File: config.mk
export PLATFORM = asap7
export DESIGN_NAME = hash_rmw_update_ctrl
export DESIGN_NICKNAME = d
export VERILOG_FILES = /design/src/rtl/hash_rmw_update_ctrl.sv
export SDC_FILE = /design/constraint.sdc
export NUM_CORES = 2
export LEC_CHECK = 0
export BUFFER_PORTS_ARGS = -buffer_cell BUFx4_ASAP7_75t_R
export CORE_MARGIN = 3
export CORE_UTILIZATION = 55
export CORNER = BC
export DETAILED_ROUTE_END_ITERATION = 10
export PLACE_DENSITY_LB_ADDON = 0.25
export RECOVER_POWER = 100
export SETUP_SLACK_MARGIN = 5.0
export SYNTH_ARGS = -nofsm -noshare
export SYNTH_HDL_FRONTEND = slang
export SYNTH_SLANG_ARGS = --single-unit
File: constraint.sdc
# times in ps, capacitances in fF
create_clock -name clk -period 520 [get_ports clk]
set_clock_uncertainty 5 [all_clocks]
set_input_delay 52 -clock clk [delete_from_list [all_inputs] [get_ports clk]]
set_output_delay 52 -clock clk [all_outputs]
set_load 1 [all_outputs]
File: src/rtl/hash_rmw_update_ctrl.sv
// Read-modify-write controller for a hash table: per-lane XOR updates with a 2-cycle read
// latency, forwarding of in-flight results, and a full-table zero-fill.
module hash_rmw_update_ctrl #(
  parameter int unsigned NUM_MUL     = 4,
  parameter int unsigned INDEX_WIDTH = 12,
  parameter int unsigned DATA_WIDTH  = 64
) (
  input  logic                            clk,
  input  logic                            reset,
  input  logic                            in_valid,
  output logic                            in_ready,
  input  logic [INDEX_WIDTH-1:0]          in_index,
  input  logic [NUM_MUL-1:0]              in_lane_mask,
  input  logic [NUM_MUL*DATA_WIDTH-1:0]   in_data,
  output logic [INDEX_WIDTH-1:0]          rd_index,
  input  logic [NUM_MUL*DATA_WIDTH-1:0]   rd_out_update,
  output logic                            write_reg_11_valid,
  output logic [INDEX_WIDTH-1:0]          write_reg_11_index,
  output logic [NUM_MUL*DATA_WIDTH-1:0]   write_reg_11_xor,
  output logic [NUM_MUL-1:0]              arbiter_result,
  input  logic                            start_clear,
  output logic                            clear_done
);

  localparam int unsigned LineWidth = NUM_MUL * DATA_WIDTH;
  localparam int unsigned HistDepth = 3;
  localparam logic [INDEX_WIDTH-1:0] CntMax = '1;

  typedef enum logic [1:0] {StRun, StDrain, StClear} state_e;

  state_e state_q, state_d;
  logic   accept;

  logic                   s1_valid_q, s2_valid_q;
  logic [INDEX_WIDTH-1:0] s1_index_q, s2_index_q;
  logic [NUM_MUL-1:0]     s1_mask_q, s2_mask_q;
  logic [LineWidth-1:0]   s1_data_q, s2_data_q;

  // Entry 0 is the newest completed op; it always mirrors the output register when valid.
  logic                   hist_valid_q [HistDepth];
  logic [INDEX_WIDTH-1:0] hist_index_q [HistDepth];
  logic [NUM_MUL-1:0]     hist_mask_q  [HistDepth];
  logic [LineWidth-1:0]   hist_data_q  [HistDepth];

  logic [INDEX_WIDTH-1:0] cnt_q, cnt_d;
  logic                   clear_fire, clear_last;
  logic [LineWidth-1:0]   result;

  assign in_ready = (state_q == StRun) && !start_clear;
  assign accept   = in_valid && in_ready;
  assign rd_index = accept ? in_index : '0;

  always_comb begin
    result = '0;
    for (int i = 0; i < NUM_MUL; i++) begin
      logic [DATA_WIDTH-1:0] prior;
      prior = rd_out_update[i*DATA_WIDTH +: DATA_WIDTH];
      // Oldest first so the newest matching entry wins.
      for (int j = HistDepth - 1; j >= 0; j--) begin
        if (hist_valid_q[j] && hist_index_q[j] == s2_index_q && hist_mask_q[j][i]) begin
          prior = hist_data_q[j][i*DATA_WIDTH +: DATA_WIDTH];
        end
      end
      result[i*DATA_WIDTH +: DATA_WIDTH] =
          s2_mask_q[i] ? (prior ^ s2_data_q[i*DATA_WIDTH +: DATA_WIDTH]) : prior;
    end
  end

  always_comb begin
    state_d    = state_q;
    cnt_d      = cnt_q;
    clear_fire = 1'b0;
    clear_last = 1'b0;
    case (state_q)
      StRun: begin
        if (start_clear) state_d = StDrain;
      end
      StDrain: begin
        if (!s1_valid_q && !s2_valid_q) state_d = StClear;
      end
      StClear: begin
        // The cycle after the final write carries the clear_done pulse; RUN follows it.
        if (clear_done) begin
          state_d = StRun;
        end else begin
          clear_fire = 1'b1;
          if (cnt_q == CntMax) begin
            clear_last = 1'b1;
            cnt_d      = '0;
          end else begin
            cnt_d = cnt_q + 1'b1;
          end
        end
      end
      default: state_d = StClear;
    endcase
  end

  always_ff @(posedge clk or negedge reset) begin
    if (!reset) begin
      state_q    <= StClear;
      cnt_q      <= '0;
      clear_done <= 1'b0;
      s1_valid_q <= 1'b0;
      s1_index_q <= '0;
      s1_mask_q  <= '0;
      s1_data_q  <= '0;
      s2_valid_q <= 1'b0;
      s2_index_q <= '0;
      s2_mask_q  <= '0;
      s2_data_q  <= '0;
      write_reg_11_valid <= 1'b0;
      write_reg_11_index <= '0;
      write_reg_11_xor   <= '0;
      arbiter_result     <= '0;
      for (int j = 0; j < HistDepth; j++) begin
        hist_valid_q[j] <= 1'b0;
        hist_index_q[j] <= '0;
        hist_mask_q[j]  <= '0;
        hist_data_q[j]  <= '0;
      end
    end else begin
      state_q    <= state_d;
      cnt_q      <= cnt_d;
      clear_done <= clear_last;

      s1_valid_q <= accept;
      if (accept) begin
        s1_index_q <= in_index;
        s1_mask_q  <= in_lane_mask;
        s1_data_q  <= in_data;
      end
      s2_valid_q <= s1_valid_q;
      if (s1_valid_q) begin
        s2_index_q <= s1_index_q;
        s2_mask_q  <= s1_mask_q;
        s2_data_q  <= s1_data_q;
      end

      write_reg_11_valid <= clear_fire || s2_valid_q;
      if (clear_fire) begin
        write_reg_11_index <= cnt_q;
        write_reg_11_xor   <= '0;
        arbiter_result     <= '1;
      end else if (s2_valid_q) begin
        write_reg_11_index <= s2_index_q;
        write_reg_11_xor   <= result;
        arbiter_result     <= s2_mask_q;
      end else begin
        arbiter_result <= '0;
      end

      if (clear_last) begin
        for (int j = 0; j < HistDepth; j++) hist_valid_q[j] <= 1'b0;
      end else if (s2_valid_q) begin
        for (int j = HistDepth - 1; j > 0; j--) begin
          hist_valid_q[j] <= hist_valid_q[j-1];
          hist_index_q[j] <= hist_index_q[j-1];
          hist_mask_q[j]  <= hist_mask_q[j-1];
          hist_data_q[j]  <= hist_data_q[j-1];
        end
        hist_valid_q[0] <= 1'b1;
        hist_index_q[0] <= s2_index_q;
        hist_mask_q[0]  <= s2_mask_q;
        hist_data_q[0]  <= result;
      end
    end
  end

endmodule

File: asap7_excerpts/config.mk
# From asap7/config.mk (excerpt)
# A value set with ?= is a default, which the design's own settings replace.
export DONT_USE_CELLS          = *x1p*_ASAP7* *xp*_ASAP7*
export DONT_USE_CELLS          += SDF* ICG*
export MIN_ROUTING_LAYER       ?= M2
export MIN_CLK_ROUTING_LAYER   ?= M4
export MAX_ROUTING_LAYER       ?= M7
File: asap7_excerpts/tech.lef
# From asap7/lef/asap7_tech_1x_201209.lef (excerpt)
LAYER M1
  TYPE ROUTING ;
  DIRECTION VERTICAL ;
  PITCH 0.036 ;
  WIDTH 0.018 ;
END M1
LAYER M2
  TYPE ROUTING ;
  DIRECTION HORIZONTAL ;
  WIDTH 0.018 ;
  PITCH 0.045 0.036 ;
END M2
LAYER M3
  TYPE ROUTING ;
  DIRECTION VERTICAL ;
  PITCH 0.036 ;
  WIDTH 0.018 ;
END M3
LAYER M4
  TYPE ROUTING ;
  DIRECTION HORIZONTAL ;
  PITCH 0.048 ;
  WIDTH 0.024 ;
END M4
LAYER M5
  TYPE ROUTING ;
  DIRECTION VERTICAL ;
  PITCH 0.048 ;
  WIDTH 0.024 ;
END M5
LAYER M6
  TYPE ROUTING ;
  DIRECTION HORIZONTAL ;
  PITCH 0.064 ;
  WIDTH 0.032 ;
END M6
LAYER M7
  TYPE ROUTING ;
  DIRECTION VERTICAL ;
  PITCH 0.064 ;
  WIDTH 0.032 ;
  TYPE ROUTING ;
  DIRECTION VERTICAL ;
END M7
# From asap7/lef/asap7sc7p5t_28_R_1x_220121a.lef (excerpt)
SITE asap7sc7p5t
  CLASS CORE ;
  SIZE 0.054 BY 0.270 ;
END asap7sc7p5t
File: asap7_excerpts/setRC.tcl
# From asap7/setRC.tcl (excerpt)
# kohm/um and fF/um, for estimates until the routed wires are extracted.
set_layer_rc -layer M2 -resistance 4.62311E-02 -capacitance 1.84542E-01
set_layer_rc -layer M3 -resistance 3.63251E-02 -capacitance 1.53955E-01
set_layer_rc -layer M4 -resistance 2.03083E-02 -capacitance 1.89434E-01
set_layer_rc -layer M5 -resistance 1.93005E-02 -capacitance 1.71593E-01
set_layer_rc -layer M6 -resistance 1.18619E-02 -capacitance 1.76146E-01
set_layer_rc -layer M7 -resistance 1.25311E-02 -capacitance 1.47030E-01
set_wire_rc -signal -resistance 3.23151E-02 -capacitance 1.73323E-01
set_wire_rc -clock -resistance 5.13971E-02 -capacitance 1.44549E-01
File: asap7_excerpts/cells.lib
/* Parts of the Liberty data used for synthesis and timing (excerpt, values as in the source).
   Cells: for some kinds of gate, the type with the most instances after synthesis. Some cells of
   the worst setup path after synthesis are included. Delay tables are given for some arcs of that
   path. Where several tables fit an arc's edges, the slowest sets its delay; tables that set no
   delay on this path are left out. All files have the units and conditions of the first. Other
   cells, attributes and tables are omitted. */
/* asap7/lib/NLDM/asap7sc7p5t_AO_RVT_FF_nldm_211120.lib.gz */
library (asap7sc7p5t_AO_RVT_FF_nldm_211120) {
  delay_model : table_lookup;
  capacitive_load_unit (1,ff);
  leakage_power_unit : "1pW";
  time_unit : "1ps";
  voltage_unit : "1V";
  nom_temperature : 0;
  nom_voltage : 0.77;
  operating_conditions (PVT_0P77V_0C) {
    process : 1;
    temperature : 0;
    voltage : 0.77;
  }
  lu_table_template (delay_template_7x7_x1) {
    variable_1 : input_net_transition;
    variable_2 : total_output_net_capacitance;
  }
  cell (AO21x1_ASAP7_75t_R) {
    area : 0.08748;
    leakage_power () {
      value : 82.0151;
    }
    pin (Y) {
      direction : output;
      function : "(A1 * A2) + (B)";
      max_capacitance : 46.08;
    }
    pin (A1) {
      direction : input;
      capacitance : 0.620008;
    }
    pin (A2) {
      direction : input;
      capacitance : 0.634173;
    }
    pin (B) {
      direction : input;
      capacitance : 0.634463;
    }
  }
  cell (AO221x1_ASAP7_75t_R) {
    area : 0.1458;
    pin (Y) {
      direction : output;
      function : "(A1 * A2) + (B1 * B2) + (C)";
      max_capacitance : 46.08;
      timing () {
        related_pin : "A1";
        timing_sense : positive_unate;
        timing_type : combinational;
        when : "(A2 * !B1 * !B2 * !C)";
        cell_rise (delay_template_7x7_x1) {
          index_1 ("5, 10, 20, 40, 80, 160, 320");
          index_2 ("0.72, 1.44, 2.88, 5.76, 11.52, 23.04, 46.08");
          values ( \
            "19.8954, 22.4486, 26.8362, 34.8002, 50.096, 80.3609, 140.728", \
            "21.2331, 23.7897, 28.1903, 36.1575, 51.4489, 81.7186, 142.086", \
            "24.2668, 26.8135, 31.1992, 39.1627, 54.4565, 84.7277, 145.097", \
            "29.4002, 31.9914, 36.3843, 44.3529, 59.6784, 89.959, 150.341", \
            "36.5042, 39.1079, 43.5215, 51.5356, 66.9497, 97.2468, 157.639", \
            "46.2505, 49.058, 53.6182, 61.645, 76.9626, 107.578, 168.146", \
            "59.3909, 62.5544, 67.3898, 75.5694, 90.8972, 121.16, 181.65" \
          );
        }
      }
    }
    pin (A1) {
      direction : input;
      capacitance : 0.524398;
    }
    pin (A2) {
      direction : input;
      capacitance : 0.490212;
    }
    pin (B1) {
      direction : input;
      capacitance : 0.570435;
    }
    pin (B2) {
      direction : input;
      capacitance : 0.537586;
    }
    pin (C) {
      direction : input;
      capacitance : 0.534412;
    }
  }
}
/* asap7/lib/NLDM/asap7sc7p5t_INVBUF_RVT_FF_nldm_220122.lib.gz */
library (asap7sc7p5t_INVBUF_RVT_FF_nldm_211120) {
  cell (BUFx2_ASAP7_75t_R) {
    area : 0.0729;
    leakage_power () {
      value : 86.9786;
    }
    pin (Y) {
      direction : output;
      function : "A";
      max_capacitance : 92.16;
    }
    pin (A) {
      direction : input;
      capacitance : 0.577042;
    }
  }
  cell (INVx1_ASAP7_75t_R) {
    area : 0.04374;
    leakage_power () {
      value : 32.6162;
    }
    pin (Y) {
      direction : output;
      function : "!A";
      max_capacitance : 46.08;
    }
    pin (A) {
      direction : input;
      capacitance : 0.683716;
    }
  }
}
/* asap7/lib/NLDM/asap7sc7p5t_SIMPLE_RVT_FF_nldm_211120.lib.gz */
library (asap7sc7p5t_SIMPLE_RVT_FF_nldm_250407) {
  cell (AND4x1_ASAP7_75t_R) {
    area : 0.10206;
    cell_leakage_power : 60.849;
    leakage_power () {
      value : 60.849;
    }
    pin (Y) {
      direction : output;
      function : "(A * B * C * D)";
      max_capacitance : 46.08;
    }
    pin (A) {
      direction : input;
      capacitance : 0.65759;
    }
    pin (B) {
      direction : input;
      capacitance : 0.613859;
    }
    pin (C) {
      direction : input;
      capacitance : 0.612111;
    }
    pin (D) {
      direction : input;
      capacitance : 0.630056;
    }
  }
}
/* asap7/lib/NLDM/asap7sc7p5t_SEQ_RVT_FF_nldm_220123.lib */
library (asap7sc7p5t_SEQ_RVT_FF_nldm_220123) {
  lu_table_template (delay_template_7x7) {
    variable_1 : input_net_transition;
    variable_2 : total_output_net_capacitance;
  }
  cell (DFFASRHQNx1_ASAP7_75t_R) {
    area : 0.37908;
    leakage_power () {
      value : 190.671;
    }
    pin (QN) {
      direction : output;
      function : "IQN";
      max_capacitance : 46.08;
      timing () {
        related_pin : "CLK";
        timing_sense : non_unate;
        timing_type : rising_edge;
        cell_rise (delay_template_7x7) {
          index_1 ("5, 10, 20, 40, 80, 160, 320");
          index_2 ("0.72, 1.44, 2.88, 5.76, 11.52, 23.04, 46.08");
          values ( \
            "36.9439, 40.4758, 46.3054, 55.9834, 72.4464, 103.23, 163.707", \
            "38.459, 42.001, 47.8334, 57.5094, 74.0094, 104.727, 165.441", \
            "41.1668, 44.7092, 50.5411, 60.2201, 76.7139, 107.432, 168.159", \
            "45.1073, 48.6359, 54.4694, 64.1477, 80.6348, 111.372, 172.001", \
            "50.24, 53.786, 59.6159, 69.2883, 85.7843, 116.456, 177.253", \
            "56.9003, 60.432, 66.263, 75.9417, 92.3965, 123.158, 183.723", \
            "64.9872, 68.507, 74.3301, 83.9773, 100.474, 131.281, 191.669" \
          );
        }
      }
    }
    pin (CLK) {
      direction : input;
      capacitance : 0.503152;
    }
    pin (D) {
      direction : input;
      capacitance : 0.623429;
    }
    pin (RESETN) {
      direction : input;
      capacitance : 0.802909;
    }
    pin (SETN) {
      direction : input;
      capacitance : 1.16446;
    }
    ff (IQN,IQNN) {
      clear : "!SETN";
      clocked_on : "CLK";
      next_state : "!D";
      preset : "!RESETN";
    }
  }
}
# --- Use of the excerpt's cells after synthesis ---
synth_cells_by_type:
  columns: ["cell_type", "count", "area_um2"]
  rows:
  - ["DFFASRHQNx1", 1653, 626.619]
  - ["AO21x1", 983, 85.993]
  - ["BUFx2", 972, 70.859]
  - ["INVx1", 766, 33.505]
  - ["AND4x1", 732, 74.708]
  - ["AO221x1", 186, 27.119]
  - ["types not in the excerpt (30)", 5584, 596.964]
  - ["total", 10876, 1515.766]

# --- Slew, load and delay along the worst setup path after synthesis ---
# OpenSTA, ideal clock, no wires.
synth_launch:
  path_kind: "reg-to-reg"
  launch_clock_arrival_ps: 0.0
synth_arcs:
  columns: ["cell_type", "pins", "edges", "in_slew_ps", "load_cap_fF", "arc_delay_ps", "out_arrival_ps"]
  rows:
  - ["DFFASRHQNx1", "CLK->QN", "rise->rise", 0.0, 5.75, 54.4, 54.4]
  - ["INVx2", "A->Y", "rise->fall", 43.8, 3.38, 14.0, 68.4]
  - ["AO222x2", "B1->Y", "fall->fall", 17.5, 2.25, 33.9, 102.3]
  - ["OR5x1", "E->Y", "fall->fall", 13.4, 0.58, 32.2, 134.5]
  - ["BUFx2", "A->Y", "fall->fall", 10.5, 3.00, 17.6, 152.1]
  - ["BUFx3", "A->Y", "fall->fall", 10.7, 6.06, 18.6, 170.7]
  - ["BUFx3", "A->Y", "fall->fall", 13.3, 6.46, 19.7, 190.4]
  - ["OR3x1", "C->Y", "fall->fall", 14.0, 2.43, 26.8, 217.2]
  - ["NAND3x1", "C->Y", "fall->rise", 16.9, 1.22, 16.3, 233.5]
  - ["AND3x1", "B->Y", "rise->rise", 18.8, 0.52, 18.6, 252.1]
  - ["AO221x1", "A1->Y", "rise->rise", 8.2, 0.62, 20.4, 272.5]
synth_path_end:
  arrival_ps: 272.5
  t_required_ps: 500.1
  setup_slack_ps: 227.6

==> reports/results.tsv <==
stage	metric	value	unit
finish	fin nets	15100	
power	switch share	0.379	
clocking	Sink Count	1653	
worst_setup_path	CP startpoint kind	flip-flop	
detailed_routing	Pre-antenna DRT Iters	6	
yosys	Synth area leaders	DFFASRHQNx1, AO21x1, AND4x1, BUFx2, AND3x1	
timing	Tcrit/Tclk final	0.919	
yosys	Post-Synthesis Cells	10900	
worst_setup_path	crit path DAT	554	ps
power	PD cells	13200	mW/mm^2
detailed_routing	WL final	48600	um
place	IO buf count	818	
power	Leak Pwr	974	nW
worst_setup_path	Crit-path slowest cell	INVx2	
floorplan	die height	58.5	um
timing	Final min period	478	ps
yosys	Synth area leader	DFFASRHQNx1	
finish	diodes inserted	0	
power	Clock Power Share	0.190	
clocking	clk root buf	BUFx16f	
worst_setup_path	CP Data Required Time	596	ps
floorplan	Die Area	0.00342	mm^2
power	Pint	0.0150	W
detailed_routing	WL/cell	3.20	um
timing	final hold violation count	0	
yosys	Avg Cell Area, Syn	0.139	um^2
place	DP Wirelength	28700	um
timing	actual slew at the worst max-slew pin	485	ps
run	max-cap violation count	5	
yosys	top cell type's share of synthesized area	0.413	
worst_setup_path	Buf+Inv Stages, Crit Path	2	
finish	Post-Layout Cell Count	15200	
finish	area grow syn2layout	20.3	%
detailed_routing	Final ANT Viol Nets	0	
worst_setup_path	critical path fanouts, max	53	
global_routing	gr usage total	0.162	
finish	ratio of cells with drive above 1 in the final layout	0.312	
worst_setup_path	FF-to-FF Start	s1_valid_q	
outcome	failing checks	max-capacitance violations, max-slew violations	
clocking	total CTS buffers	96	
floorplan	Cell Rows	193	
timing	Setup TNS Final	0	ps
clocking	Clock transition at path regs	19	ps
floorplan	I/O Pins	819	
worst_setup_path	worst reg2reg setup slack	42	ps
worst_setup_path	CP cell instances	INVx2 > BUFx6f > AOI21x1	
yosys	post-synthesis sequential area ratio	0.413	
worst_setup_path	Critical Path Max Stage Delay	146	ps
yosys	number of synthesized register bits	1653	
clocking	htree depth	3	
detailed_routing	DR vias/cell	8.90	
timing	Slew Viols, Final	685	
worst_setup_path	crit-path leading delay family	buffers and inverters	
worst_setup_path	Reg-to-Reg End	s2_data_q[76]	
finish	commonest non-fill, non-tap cell in the layout	BUFx2	
worst_setup_path	worst setup path category	reg2reg	
worst_hold_path	worst hold path depth	7	
timing	Fin Hold WS	15.2	ps
worst_setup_path	Worst Setup End Kind	flip-flop	
worst_hold_path	HP Start	rd_out_update[168]	
detailed_routing	violation count after the first detailed-routing iteration	4494	
global_routing	vias in the first global route	120000	
clocking	Clk Latency, worst-skew pair	104	ps
worst_setup_path	worst reg-to-reg path cell count	3	
floorplan	Starting Density	0.555	
detailed_routing	Residual DRC	0	
floorplan	core box area	0.00273	mm^2
yosys	Main synth FF type	DFFASRHQNx1	
place	Final Wtd Congestion	0.602	
global_routing	first-pass GRT wire length	70800	um
floorplan	Die W	58.5	um
yosys	Synthesis Warnings	1	
yosys	Synth cell types	36	
clocking	CTS tree	done	
place	dpl cells	13100	
power	Flop pwr share	0.401	
timing	max_slew headroom	-0.516	
worst_hold_path	worst hold path class	in2reg	
clocking	Post CTS Setup Buffer Count	0	
timing	RSZ-0062 raised after global routing	no	
detailed_routing	Vias	135000	
global_routing	Overflow after GRT	0	
power	Psw	0.00915	W
clocking	CTS max path bufs	4	
finish	leading cell types in the layout, fill and taps excluded	BUFx2, DFFASRHQNx1, TIEHIx1	
global_routing	largest net degree at the start of global routing	154	
timing	Setup violations, final	0	
yosys	asr flop ratio synth	1.00	
worst_hold_path	hold endpoint	hist_data_q[680]	
yosys	Mapped Area	0.00152	mm^2
power	Max VDD drop	0.0107	V
power	Logic pwr share	0.410	
timing	Fmax	2090	MHz
outcome	outcome	complete, but fails checks	
synth_stat cells (all sizes together), types with 232 or more instances:
cell type	count
AOI21	532
BUF	1077
INV	768
AND2	276
OAI21	407
AO21	983
NAND2	381
OR4	482
AND3	731
OA211	232
OA21	378
DFFASRHQN	1653
OR3	381
AND4	732
NAND3	259
NOR2	531
OR2	274
worst register-to-register path, delay by kind of cell, from the launching register on:
family | cells | stage delay (ps)
buffers and inverters | 2 | 237
flip-flops | 1 | 117
AO/OA/AOI/OAI | 1 | 101
sequential cells by signal (all words and copies together), names as in the netlist, 2 cells and up:
register,flops
s2_mask_q,4
s1_index_q,12
s1_mask_q,4
hist_valid_q,3
cnt_q,12
s2_index_q,12
hist_data_q,768
s1_data_q,256
write_reg_11_xor,256
s2_data_q,256
hist_index_q,36
state_q,2
arbiter_result,4
write_reg_11_index,12
hist_mask_q,12
timing repair:
action / CTS / global route
hold buffers: 1926 / 0
hold endpoints to repair: 921 / 0
gates resized for setup: 0 / 0
area by class of cell:
cell class              instances  area (um^2)
clock buffers                 130         46.6
fillers                     12300          909
inverters                     768         33.7
tie cells                    1653         72.3
multi-input cells            7377          775
repair buffers               2984          248
well taps                     581         16.9
flip-flops and latches       1653          627
clock inverters                38         4.13
power by group through the flow:
stage | Combinational [W] | Sequential, W | Clock (W)
finish | 0.00989 | 0.00967 | 0.00458
detailed placement | 0.00884 | 0.00970 | 0
global placement | 0.00868 | 0.00966 | 0
floorplan | 0.00778 | 0.00931 | 0
global route | 0.0102 | 0.00976 | 0.00471
CTS | 0.00959 | 0.00960 | 0.00457
cell families after synthesis:
group                  share of synthesized area
AND/OR/NAND/NOR                            0.273
XOR/XNOR                                 0.00349
flip-flops                                 0.413
AO/OA/AOI/OAI                              0.235
other                                  0.0000289
buffers and inverters                     0.0757
how the worst max path moves through the flow:
stage / from / endpoint / cells past startpoint
floorplan: s2_index_q[8] / hist_data_q[670] / 10
global placement: cnt_q[1] / hist_data_q[517] / 8
detailed placement: s2_index_q[3] / hist_data_q[662] / 9
CTS: s2_index_q[3] / hist_data_q[661] / 9
global route: s1_valid_q / s2_data_q[170] / 3
finish: s1_valid_q / s2_data_q[76] / 3
per-layer routing:
| layer | wire [um] | GRT usage | vias up |
|---|---|---|---|
| M1 | - | - | 45200 |
| M6 | 89 | 0.00148 | 6 |
| M3 | 23700 | 0.332 | 15400 |
| M4 | 8880 | 0.0584 | 1725 |
| M5 | 2210 | 0.0447 | 59 |
| M2 | 13700 | 0.356 | 72800 |
| M7 | 12 | 0.000161 | - |
per-stage QoR:
step,util,worst slack (ps),area (um^2),power [W]
6_report,0.667,42.1,1820,0.0241
5_1_grt,0.667,35.0,1820,0.0246
2_1_floorplan,-,228,1590,0.0171
3_5_place_dp,0.598,109,1640,0.0185
4_1_cts,0.668,94.2,1830,0.0238
3_3_place_gp,0.598,111,1640,0.0183
Note: power is estimated with default switching activity, not from simulation.
